[src/rtl/debug_pkg.sv]
// Shared types and constants for the debug dump sequencer.
package debug_pkg;

   localparam int unsigned NUM_RB_WORDS   = 32;
   localparam int unsigned BYTES_PER_WORD = 4;

   typedef enum logic [2:0] {
      ST_IDLE,
      ST_LOAD,
      ST_CAPTURE,
      ST_SEND,
      ST_WAIT_TX,
      ST_DONE
   } dump_state_t;

   typedef enum logic [1:0] {
      PH_PC,
      PH_RB,
      PH_DM
   } dump_phase_t;

endpackage

[src/rtl/word_serializer.sv]
// Holds one word and presents its bytes LSB-first, one per next strobe.
module word_serializer
   import debug_pkg::*;
#(
   parameter int unsigned BYTE   = 8,
   parameter int unsigned NBYTES = BYTES_PER_WORD
)(
   input  logic                   i_clock,
   input  logic                   i_reset,
   input  logic                   i_load,
   input  logic                   i_next,
   input  logic [BYTE*NBYTES-1:0] i_data,
   output logic [BYTE-1:0]        o_byte,
   output logic                   o_last
);

   localparam int unsigned DWORD = BYTE * NBYTES;
   localparam int unsigned IDX_W = (NBYTES > 1) ? $clog2(NBYTES) : 1;

   logic [DWORD-1:0] shift_q;
   logic [IDX_W-1:0] idx_q;

   // Load takes priority; each next strobe exposes the following byte.
   always_ff @(posedge i_clock) begin
      if (!i_reset) begin
         shift_q <= '0;
         idx_q   <= '0;
         o_byte  <= '0;
         o_last  <= 1'b0;
      end else if (i_load) begin
         o_byte  <= i_data[BYTE-1:0];
         shift_q <= i_data >> BYTE;
         idx_q   <= '0;
         o_last  <= (NBYTES == 1);
      end else if (i_next) begin
         o_byte  <= shift_q[BYTE-1:0];
         shift_q <= shift_q >> BYTE;
         idx_q   <= idx_q + IDX_W'(1);
         o_last  <= ((idx_q + IDX_W'(1)) == IDX_W'(NBYTES - 1));
      end
   end

endmodule

[src/rtl/debug_dump_sequencer.sv]
// Streams PC, register bank and data memory to the debug UART, 4 bytes/word.
// Optional DUMP_CHECKSUM_EN appends one XOR checksum byte to the frame.
module debug_dump_sequencer
   import debug_pkg::*;
#(
   parameter int unsigned BYTE     = 8,
   parameter int unsigned DWORD    = 32,
   parameter int unsigned RB_ADDR  = 5,
   parameter int unsigned ADDR     = 7,
   parameter int unsigned DM_WORDS = 32
)(
   input  logic               i_clock,
   input  logic               i_reset,
   input  logic               i_start,
   input  logic [DWORD-1:0]   i_pc_value,
   input  logic [DWORD-1:0]   i_rb_data,
   input  logic [DWORD-1:0]   i_dm_data,
   input  logic               i_tx_done,
   output logic [RB_ADDR-1:0] o_rb_addr,
   output logic               o_rb_enable,
   output logic               o_rb_read_enable,
   output logic [ADDR-1:0]    o_dm_addr,
   output logic               o_dm_enable,
   output logic               o_dm_read_enable,
   output logic [BYTE-1:0]    o_tx_data,
   output logic               o_tx_start,
   output logic               o_busy,
   output logic               o_done
);

   localparam int unsigned TOTAL_WORDS = 1 + NUM_RB_WORDS + DM_WORDS;
   localparam int unsigned WCNT_W      = $clog2(TOTAL_WORDS);
   localparam int unsigned NBYTES      = DWORD / BYTE;

   dump_state_t       state;
   dump_phase_t       phase;
   logic [WCNT_W-1:0] wcnt;
   logic              ser_load_c;
   logic              ser_next_c;
   logic [DWORD-1:0]  ser_data_c;
   logic              ser_last;
   logic              last_word_c;
`ifdef DUMP_CHECKSUM_EN
   logic [BYTE-1:0]   csum;
   logic              csum_sent;
`endif

   word_serializer #(
      .BYTE   (BYTE),
      .NBYTES (NBYTES)
   ) u_serializer (
      .i_clock (i_clock),
      .i_reset (i_reset),
      .i_load  (ser_load_c),
      .i_next  (ser_next_c),
      .i_data  (ser_data_c),
      .o_byte  (o_tx_data),
      .o_last  (ser_last)
   );

   // Serializer strobes line up with the FSM edges that enter SEND.
   always_comb begin
      ser_load_c  = 1'b0;
      ser_next_c  = 1'b0;
      ser_data_c  = i_pc_value;
      last_word_c = (wcnt == WCNT_W'(TOTAL_WORDS - 1));
      case (state)
         ST_LOAD: begin
            if (phase == PH_PC) ser_load_c = 1'b1;
         end
         ST_CAPTURE: begin
            ser_load_c = 1'b1;
            ser_data_c = (phase == PH_RB) ? i_rb_data : i_dm_data;
         end
         ST_WAIT_TX: begin
            ser_next_c = i_tx_done && !ser_last;
`ifdef DUMP_CHECKSUM_EN
            if (csum_sent) begin
               ser_next_c = 1'b0;
            end else if (i_tx_done && ser_last && last_word_c) begin
               ser_load_c = 1'b1;
               ser_data_c = DWORD'(csum);
            end
`endif
         end
         default: ;
      endcase
   end

   // Dump sequencing FSM with registered port controls.
   always_ff @(posedge i_clock) begin
      if (!i_reset) begin
         state            <= ST_IDLE;
         phase            <= PH_PC;
         wcnt             <= '0;
         o_rb_addr        <= '0;
         o_rb_enable      <= 1'b0;
         o_rb_read_enable <= 1'b0;
         o_dm_addr        <= '0;
         o_dm_enable      <= 1'b0;
         o_dm_read_enable <= 1'b0;
         o_tx_start       <= 1'b0;
         o_busy           <= 1'b0;
         o_done           <= 1'b0;
`ifdef DUMP_CHECKSUM_EN
         csum             <= '0;
         csum_sent        <= 1'b0;
`endif
      end else begin
         case (state)
            ST_IDLE: begin
               if (i_start) begin
                  state  <= ST_LOAD;
                  phase  <= PH_PC;
                  wcnt   <= '0;
                  o_busy <= 1'b1;
`ifdef DUMP_CHECKSUM_EN
                  csum      <= '0;
                  csum_sent <= 1'b0;
`endif
               end
            end
            ST_LOAD: begin
               if (phase == PH_PC) begin
                  state      <= ST_SEND;
                  o_tx_start <= 1'b1;
               end else begin
                  state <= ST_CAPTURE;
               end
            end
            ST_CAPTURE: begin
               state            <= ST_SEND;
               o_tx_start       <= 1'b1;
               o_rb_enable      <= 1'b0;
               o_rb_read_enable <= 1'b0;
               o_dm_enable      <= 1'b0;
               o_dm_read_enable <= 1'b0;
            end
            ST_SEND: begin
               state      <= ST_WAIT_TX;
               o_tx_start <= 1'b0;
`ifdef DUMP_CHECKSUM_EN
               csum       <= csum ^ o_tx_data;
`endif
            end
            ST_WAIT_TX: begin
               if (i_tx_done) begin
`ifdef DUMP_CHECKSUM_EN
                  if (csum_sent) begin
                     state  <= ST_DONE;
                     o_done <= 1'b1;
                  end else
`endif
                  if (!ser_last) begin
                     state      <= ST_SEND;
                     o_tx_start <= 1'b1;
                  end else if (!last_word_c) begin
                     state <= ST_LOAD;
                     wcnt  <= wcnt + WCNT_W'(1);
                     case (phase)
                        PH_PC: begin
                           phase            <= PH_RB;
                           o_rb_addr        <= '0;
                           o_rb_enable      <= 1'b1;
                           o_rb_read_enable <= 1'b1;
                        end
                        PH_RB: begin
                           if (o_rb_addr == RB_ADDR'(NUM_RB_WORDS - 1)) begin
                              phase            <= PH_DM;
                              o_dm_addr        <= '0;
                              o_dm_enable      <= 1'b1;
                              o_dm_read_enable <= 1'b1;
                           end else begin
                              o_rb_addr        <= o_rb_addr + RB_ADDR'(1);
                              o_rb_enable      <= 1'b1;
                              o_rb_read_enable <= 1'b1;
                           end
                        end
                        default: begin
                           o_dm_addr        <= o_dm_addr + ADDR'(1);
                           o_dm_enable      <= 1'b1;
                           o_dm_read_enable <= 1'b1;
                        end
                     endcase
                  end else begin
`ifdef DUMP_CHECKSUM_EN
                     state      <= ST_SEND;
                     o_tx_start <= 1'b1;
                     csum_sent  <= 1'b1;
`else
                     state  <= ST_DONE;
                     o_done <= 1'b1;
`endif
                  end
               end
            end
            ST_DONE: begin
               state  <= ST_IDLE;
               o_done <= 1'b0;
               o_busy <= 1'b0;
            end
            default: state <= ST_IDLE;
         endcase
      end
   end

endmodule

[config.mk]
export PLATFORM = ihp-sg13g2
export DESIGN_NAME = debug_dump_sequencer
export DESIGN_NICKNAME = d
export VERILOG_FILES = /design/src/rtl/debug_pkg.sv /design/src/rtl/word_serializer.sv /design/src/rtl/debug_dump_sequencer.sv
export SDC_FILE = /design/constraint.sdc
export NUM_CORES = 1
export LEC_CHECK = 0
export BUFFER_PORTS_ARGS = -buffer_cell sg13g2_buf_4
export CORE_UTILIZATION = 49
export CTS_CLUSTER_DIAMETER = 40
export DETAILED_ROUTE_END_ITERATION = 10
export GPL_TIMING_DRIVEN = 0
export PLACE_DENSITY_LB_ADDON = 0.05
export REMOVE_ABC_BUFFERS = 1
export SLEW_MARGIN = 20
export SYNTH_ARGS = -nofsm -noshare
export SYNTH_HDL_FRONTEND = slang
export SYNTH_HIERARCHICAL = 1
export SYNTH_SLANG_ARGS = --single-unit
[constraint.sdc]
create_clock -name i_clock -period 1.31 [get_ports i_clock]
set_input_delay 0.262 -clock i_clock [delete_from_list [all_inputs] [get_ports i_clock]]
set_output_delay 0.262 -clock i_clock [all_outputs]
set_load 0.1 [all_outputs]
# Yosys cells after proc, flatten, opt, wreduce, memory -nomap -nowiden
# Index checks and enable logic that the tools add are counted.
[totals] ff_bits=64 inputBits=100 out_inout_bits=27
[classes] addsub=4 eq_ne=22 mux=53 bitwise=3 reduce_logical=22
[ops] operator="two-way mux 32 bit" n=2
[ops] operator="two-way mux 24 bit" n=2
[ops] operator="two-way mux 7 bit" n=5
[ops] operator="one-hot mux 7 bit (2 select lines)" n=2
[ops] operator="AND reduction 6 bit" n=4
[ops] operator="two-way mux 1 bit" n=18
[ops] operator="two-way mux 8 bit" n=2
[ops] operator="!= test 2 bit (second input constant)" n=8
[ops] operator="one-hot mux 3 bit (5 select lines)" n=1
[ops] operator="adder 7 x 1 -> 7 bit (second input constant)" n=2
[ops] operator="one-hot mux 1 bit (2 select lines)" n=7
[ops] operator="two-way mux 3 bit" n=4
[ops] operator="nonzero test 2 bit" n=6
[ops] operator="two-way mux 2 bit" n=5
[ops] operator="one-hot mux 5 bit (2 select lines)" n=1
[ops] operator="!= test 3 bit (second input constant)" n=3
[ops] operator="one-hot mux 2 bit (2 select lines)" n=2
[ops] operator="AND reduction 4 bit" n=2
[ops] operator="== test 7 bit (second input constant)" n=1
[ops] operator="AND reduction 7 bit" n=1
[ops] operator="== test 3 x 2 -> 1 bit (second input constant)" n=2
[ops] operator="== test 3 bit (second input constant)" n=2
[ops] operator="adder 5 x 1 -> 5 bit (second input constant)" n=1
[ops] operator="== test 5 bit (second input constant)" n=1
[ops] operator="other kinds (16)" n=20

# Longest topological paths before layout
# Gate-level depths: netlist of run 1.
[logic_depth] word_depth=7 ltp_mapped=9 depth_no_buf=7

# Modules after synthesis
# The synthesis of run 1 kept the hierarchy.
[modules_own_cells] mod="debug_dump_sequencer" n_inst=1 cells_per_inst=264 area_each_um2=4236.6 seq_area_each_um2=1420.7
[modules_own_cells] mod="word_serializer" n_inst=1 cells_per_inst=192 area_each_um2=3256.8 seq_area_each_um2=1714.6

# Worst setup path before layout of run 1
# No wires, ideal clock.
[synth_timing] kind="register to register" startpoint="reg o_rb_addr[0]" endpoint="reg o_dm_addr[2]" setup_time_ns=0.120 arrival_time_ns=1.264 setup_slack_ns=-0.075 stages_incl_launch_ff=6 path_buffers=0 path_cell_list="dfrbpq_1 > and3_1 > a21oi_1 > nor3_2 > mux2_1 > and4_1"
[synth_via] elab_chain_cells=3
[synth_lines] element="from (decl)" line="debug_dump_sequencer.sv:19" rtl="output logic [RB_ADDR-1:0] o_rb_addr,"
[synth_lines] element="from (signal assigned)" line="debug_dump_sequencer.sv:174" rtl="o_rb_addr <= o_rb_addr + RB_ADDR'(1);"
[synth_lines] element="== test 5 bit" line="debug_dump_sequencer.sv:168" rtl="if (o_rb_addr == RB_ADDR'(NUM_RB_WORDS - 1)) begin"
[synth_lines] element="!= test 2 x 1 -> 1 bit (no line)"
[synth_lines] element="AND reduction 6 bit (no line)"
[synth_lines] element="to (signal assigned)" line="debug_dump_sequencer.sv:180" rtl="o_dm_addr <= o_dm_addr + ADDR'(1);"
[synth_lines] element="to (decl)" line="debug_dump_sequencer.sv:22" rtl="output logic [ADDR-1:0] o_dm_addr,"
# Every way passes these cells.
# A chain may end at the register's enable or synchronous reset.

# Final worst setup path of run 1
[layout_timing] startpoint="reg state[2]" endpoint="reg o_rb_addr[0]"
[layout_via] elab_chain_cells=2
[layout_lines] element="from (decl)" line="debug_dump_sequencer.sv:35" rtl="dump_state_t state;"
[layout_lines] element="from (signal assigned)" line="debug_dump_sequencer.sv:93" rtl="state <= ST_IDLE;"
[layout_lines] element="from (signal assigned)" line="debug_dump_sequencer.sv:113" rtl="state <= ST_LOAD;"
[layout_lines] element="from (signal assigned)" line="debug_dump_sequencer.sv:125" rtl="state <= ST_SEND;"
[layout_lines] element="== test 3 bit" line="debug_dump_sequencer.sv:110" rtl="case (state)"
[layout_lines] element="AND reduction 6 bit (no line)"
# Every way passes these cells.

==> impl_metrics.tcl, run 1 <==
set metrics [dict create \
    outcome "finished, violations left" \
    violations "max-fanout violations, negative setup slack" \
    via_per_inst 5.47 \
    clock_latency_ns 0.33 \
    antennaDiodeCount 0 \
    startpoint_type "flip-flop" \
    crit_type "flip-flop to flip-flop" \
    critPathBufInv 5 \
    clockPowerShare_pct 24.5 \
    fin_area_um2 11200 \
    grt_antenna_before_repair 0 \
    area_growth_pct 48.8 \
    cts_max_path_buffers 2 \
    crit_path_end_kind "flip-flop" \
    rsz0062_at_grt "yes" \
    htreeDepth 4 \
    nNetsFinal 824 \
    final_cell_mix "buf_4 (136), o21ai_1 (70), mux2_1 (67), tiehi (64), dfrbpq_1 (60)" \
    yosys_most_used_dff "dfrbpq_1" \
    final_common_cell "buf_4" \
    drt_iter0_markers 192 \
    synth_seq_area_share_pct 41.8 \
    setup_viol 2 \
    place.gp.congestion 0.555 \
    dieArea_um2 25200 \
    core-area_um2 14900 \
    start_util_pct 50.2 \
    drv_fanout 1 \
    final.setup_skew_ns 0.00309 \
    switchingPower_mw 1.34 \
    ir_drop_mv 29.0 \
    slew_headroom_pct 92.0 \
    cts_buffers 17 \
    final_core_util_pct 74.7 \
    ant_nets 0 \
    cts_tree "done" \
    grt_max_degree 17 \
    taps 0 \
    worst_ep_required_time_ns 1.52 \
    postCtsHoldBufs 0 \
    syn_inst 456 \
    placement.io_buffers 126 \
    firstDrtPassIters 4 \
    critical_path_arrival_ns 1.53 \
    ys_seq_elements 64 \
    finalWirelength_um 17600 \
    internal_power_mw 4.65 \
    syn_area_per_cell_um2 16.4 \
    netlist_area_um2 7490 \
    setup_tns_ns -0.0175 \
    row_count 32 \
    hp-class "input pin to flip-flop" \
    leakage_nw 332 \
    cpLargestDelayFamily "buffers and inverters" \
    maxCapViolCount 0 \
    place_hpwl_um 13200 \
    synth-warning-count 4 \
    dr_wl_metal4_um 509 \
    slowest_stage "dfrbpq_2" \
    ff2ff_setup_slack_ns -0.01 \
    wl_metal2_um 10300 \
    place_area_um2 9710 \
    wl_per_cell_um 24.4 \
    worst_path_most_repeated_cell "buf_8" \
    drv_slew 0 \
    fin_ws_ns -0.0104 \
    layout_min_cycle_time_ns 1.32 \
    drc 0 \
    wl_metal3_um 6750 \
    fin_crit_sh_pct 101 \
    die_y_um 159 \
    finalHoldViolCount 0 \
    clk_pin_slew_worst_paths_ns 0.03 \
    worst-path-max-fanout 7 \
    clockRootBuffer "buf_4" \
    synth_cell_type_count 37 \
    track_usage_pct 9.19 \
    power_density_nw_per_um2 538 \
    grt_pass1_wl_um 27000 \
    max_stage_delay_ns 0.20 \
    drive_above_1_share_pct 29.8 \
    sw_frac_of_total_pct 22.4 \
    first_global_vias 4084 \
    comb_power_share_pct 25.6 \
    overflow 0 \
    dp_slack_ns -0.803 \
    vias 3947 \
    crit_chain "buf_8, nand2_2, nor4_2, buf_2, buf_1, nand3_1, buf_4, buf_8, mux2_1, and2_1" \
    die_w_um 159 \
    io_pins 127 \
    worstMarginPinSlew_ns 0.201 \
    cts.sinks 64 \
    fmax_ghz 0.757 \
    power_frac_seq_pct 49.9 \
]
==> sequential cells by signal, indices dropped and copies added (netlist names) <==
| register | cells |
|---|---|
| o_busy | 1 |
| o_dm_addr | 7 |
| o_dm_read_enable | 1 |
| o_done | 1 |
| o_rb_addr | 5 |
| o_rb_read_enable | 1 |
| o_tx_start | 1 |
| phase | 2 |
| state | 3 |
| u_serializer/idx_q | 2 |
| u_serializer/o_byte | 8 |
| u_serializer/o_last | 1 |
| u_serializer/shift_q | 24 |
| wcnt | 7 |
==> cells by family (layout without fill, tap and decap cells) <==
family / count (synthesis) / count (layout) / share of synthesized area, %
simple gates: 142 / 142 / 17.3
other cells: 2 / 64 / 0.194
mux: 68 / 68 / 16.5
compound gates: 123 / 123 / 15.6
xor+xnor: 7 / 7 / 1.36
buf+inv: 50 / 254 / 7.22
flops: 64 / 64 / 41.8
==> layout make-up <==
class | count | area, um^2
repair buffers | 222 | 3200
multi-input cells | 340 | 3850
tie cells | 64 | 464
inverters | 15 | 99.8
flip-flops and latches | 64 | 3140
clock buffers | 17 | 392
fillers | 673 | 3770
==> power by group through the flow <==
stage | combinational (mW) | sequential (mW) | clock (mW)
floorplan | 0.603 | 3.20 | 0
global placement | 1.17 | 3.01 | 0
detailed placement | 1.22 | 3.01 | 0
CTS | 1.37 | 2.99 | 1.49
global route | 1.64 | 3.00 | 1.58
finish | 1.54 | 2.99 | 1.47
==> Yosys cell counts (2+ instances only) <==
cell	count	area (um^2)
nand3b_1	4	50.8
nand4_1	5	54.4
inv_1	13	70.8
nor3_1	2	18.1
o21ai_1	70	635
buf_16	2	90.7
buf_8	4	94.3
buf_4	6	87.1
or2_1	6	54.4
buf_2	7	63.5
nand3_1	9	81.6
and3_1	4	50.8
nand2_1	24	174
tiehi	2	14.5
or4_1	4	58.1
dfrbpq_1	64	3140
nand2b_1	37	336
a221oi_1	7	102
nor2_1	21	152
a21oi_1	42	381
nor2b_1	7	63.5
and2_1	13	118
a21o_1	3	38.1
xor2_1	5	72.6
mux2_1	67	1220
xnor2_1	2	29.0
buf_1	16	116
==> final timing paths <==
check	from	to	depth (start not counted)
min	i_tx_done	state[2]$_SDFFE_PN0P_	4
max	state[2]$_SDFFE_PN0P_	o_rb_addr[0]$_SDFFE_PN0P_	10
min reg2reg	o_rb_read_enable$_SDFFE_PN0P_	o_rb_read_enable$_SDFFE_PN0P_	2
max reg2reg	state[2]$_SDFFE_PN0P_	o_rb_addr[0]$_SDFFE_PN0P_	10
==> repair_timing <==
| item | CTS | global route |
|---|---|---|
| resized for setup | 72 | 49 |
| pin swaps | 10 | 18 |
| setup buffers | 29 | 24 |
| endpoints found under the setup margin | 50 | 54 |
| endpoints found under the hold margin | 0 | 0 |
==> per-stage QoR <==
step           std cells  total power [mW]  hold WS (ns)
4_1_cts              705              5.85         0.190
2_1_floorplan        483              3.80         0.295
3_5_place_dp         662              4.23         0.301
6_report             722              6.00         0.215
3_3_place_gp         609              4.18         0.294
5_1_grt              722              6.22         0.205
==> routing by layer <==
layer   vias to the layer above  track usage [%]  share of wire, %
Metal1                     2122                -                 -
Metal2                     1730             25.2                59
Metal3                       95             13.0                38
Metal4                        0            0.160               2.9
Metal5                        -                0                 0
==> worst min-delay path: stages <==
cell and delay, ns:
buf_4 0.08, o21ai_1 0.05, nand2_1 0.05, a21oi_1 0.07
(Power assumes the default switching activity.)
==> inputs of run 2 (changes only) <==
Settings changed: HOLD_SLACK_MARGIN set to 0.12, SYNTH_HIERARCHICAL 1 to unset.
==> impl_metrics.tcl, run 2 <==
set metrics [dict create \
    crit_type "flip-flop to flip-flop" \
    syn_area_per_cell_um2 16.5 \
    final_core_util_pct 69.9 \
    finalHoldViolCount 0 \
    fin_crit_sh_pct 97.4 \
    syn_inst 451 \
    instances_no_fill 685 \
    yosysMostFrequentCell "dfrbpq_1" \
    grt_antenna_before_repair 0 \
    synth_cell_type_count 36 \
    drv_slew 0 \
    cts_tree "done" \
    cts_buffers 17 \
    worst-path-max-fanout 8 \
    power_density_nw_per_um2 606 \
    critical_path_arrival_ns 1.48 \
    taps 0 \
    synth_commonest_cells "dfrbpq_1 (64), mux2_1 (58), a21oi_1 (45)" \
    setup_viol 0 \
    vias 3877 \
    drive_above_1_share_pct 29.3 \
    hp-class "input pin to flip-flop" \
    yosys_most_used_dff "dfrbpq_1" \
    placement.io_buffers 126 \
    ir_drop_mv 18.9 \
    io_pins 127 \
    crit_path_end_kind "flip-flop" \
    track_usage_pct 9.29 \
    clockRootBuffer "buf_4" \
    drc 0 \
    ant_nets 0 \
    yosysTopAreaCellShare_pct 42.2 \
    grt_max_degree 17 \
    ys_seq_elements 64 \
    startpoint_type "flip-flop" \
    worstMarginPinSlew_ns 0.282 \
    place_hpwl_um 13500 \
    area_growth_pct 39.4 \
    fin_ws_ns 0.0334 \
    yosysTopAreaCell "dfrbpq_1" \
    slew_headroom_pct 88.7 \
    finalWirelength_um 17100 \
    synth-warning-count 1 \
    wl_per_cell_um 25.0 \
    drt_iter0_markers 154 \
    htreeDepth 4 \
    dieArea_um2 25000 \
    violations "max-fanout violations" \
    rsz0062_at_grt "yes" \
    via_per_inst 5.66 \
    grt_pass1_wl_um 26300 \
    synth_area_leaders "dfrbpq_1 (42%), mux2_1 (14%), a21oi_1 (5.5%)" \
    maxCapViolCount 0 \
    antennaDiodeCount 0 \
    nNetsFinal 787 \
    largest_registers "u_serializer.shift_q (24), u_serializer.o_byte (8)" \
    dp_slack_ns -0.387 \
    cts.sinks 64 \
    place_inst 649 \
    cts_max_path_buffers 2 \
    firstDrtPassIters 4 \
    overflow 0 \
    clock_latency_ns 0.33 \
    die_w_um 158 \
    layout_min_cycle_time_ns 1.28 \
    postCtsHoldBufs 0 \
    worst_ep_required_time_ns 1.51 \
    largest_reg_flops 24 \
    clk_pin_slew_worst_paths_ns 0.03 \
    fmax_ghz 0.783 \
    synth_seq_area_share_pct 42.2 \
    start_util_pct 50.2 \
    final_cell_mix "buf_4 (140), tiehi (64), dfrbpq_1 (60), mux2_1 (58), a21oi_1 (40)" \
    netlist_area_um2 7430 \
    final.setup_skew_ns 0.00615 \
    leakage_nw 361 \
    nFillCells 695 \
    top_register "u_serializer.shift_q" \
    drv_fanout 1 \
    place.gp.congestion 0.565 \
    core-area_um2 14800 \
    row_count 32 \
    die_y_um 158 \
    final_common_cell "buf_4" \
    first_global_vias 4064 \
    outcome "finished, violations left" \
]
## run 2: cells by family (layout without fill, tap and decap cells)
kind of cell,count (synthesis),after routing,synth area share [%]
xor gates and xnor gates,5,5,0.977
AOI/OAI and AO/OA,108,108,14.5
other,1,64,0.0977
muxes,58,58,14.2
and+or+nand+nor,160,160,19.0
buffers and inverters,55,226,8.97
DFF,64,64,42.2
## run 2: report_power, final
part / total [mW] / internal [mW] / switching [mW]
sequential: 3.12 / 3.02 / 0.102
combinational: 1.70 / 0.795 / 0.904
clock: 1.45 / 0.917 / 0.532
## run 2: worst paths after layout
kind                                         from                                   end  slack, ns  cells past startpoint
min reg2reg  u_serializer.shift_q[9]$_SDFFE_PN0P_  u_serializer.shift_q[9]$_SDFFE_PN0P_       0.30                      2
max reg2reg                 state[0]$_SDFFE_PN0P_                  wcnt[5]$_SDFFE_PN0P_       0.03                      9
max                         state[0]$_SDFFE_PN0P_                  wcnt[5]$_SDFFE_PN0P_       0.03                      9
min                                     i_tx_done                   o_done$_SDFFE_PN0P_       0.16                      3
## run 2: layout make-up
cell class	count	area [um^2]	area share [%]
Multi-Input combinational cell	331	3650	35.3
Sequential cell	64	3140	30.4
Timing Repair Buffer	198	2640	25.5
Tie cell	64	464	4.49
Clock buffer	17	392	3.79
Inverter	11	61.7	0.596
## run 2: critical path, cell delays in order, from the launching register on
cell and delay, ns:
dfrbpq_2 0.20, buf_8 0.09, or2_2 0.14, buf_8 0.09, buf_1 0.07, a21oi_2 0.10
nand4_1 0.14, buf_4 0.12, or3_1 0.13, a21oi_1 0.07
## run 2: metal layers
layer / global-route usage (%) / share of wire (%) / routed length (um) / up-vias
Metal3: 14.2 / 42 / 7150 / 93
Metal5: 0 / 0 / 0 / -
Metal2: 24.0 / 55 / 9370 / 1723
Metal4: 0.0367 / 3.5 / 598 / 0
Metal1: - / - / - / 2061
## run 2: stage by stage
stage                     cell area [um^2]  hold WS [ns]  total power [mW]  TNS [ns]
after floorplan                       7280         0.278              4.08    -26.63
after global placement                9110         0.287              4.55    -50.21
after detailed placement              9490         0.294              4.61    -12.62
after CTS                            10100         0.153              6.16  -0.00782
after global routing                 10400         0.146              6.54    -0.173
final                                10400         0.159              6.27         0
## run 2: what timing repair did
action | 4_1_cts | 5_1_grt
endpoints found under the hold margin | 0 | 0
resized for setup | 49 | 30
setup endpoints to repair | 53 | 47
setup buffers | 4 | 17
pin swaps | 4 | 14
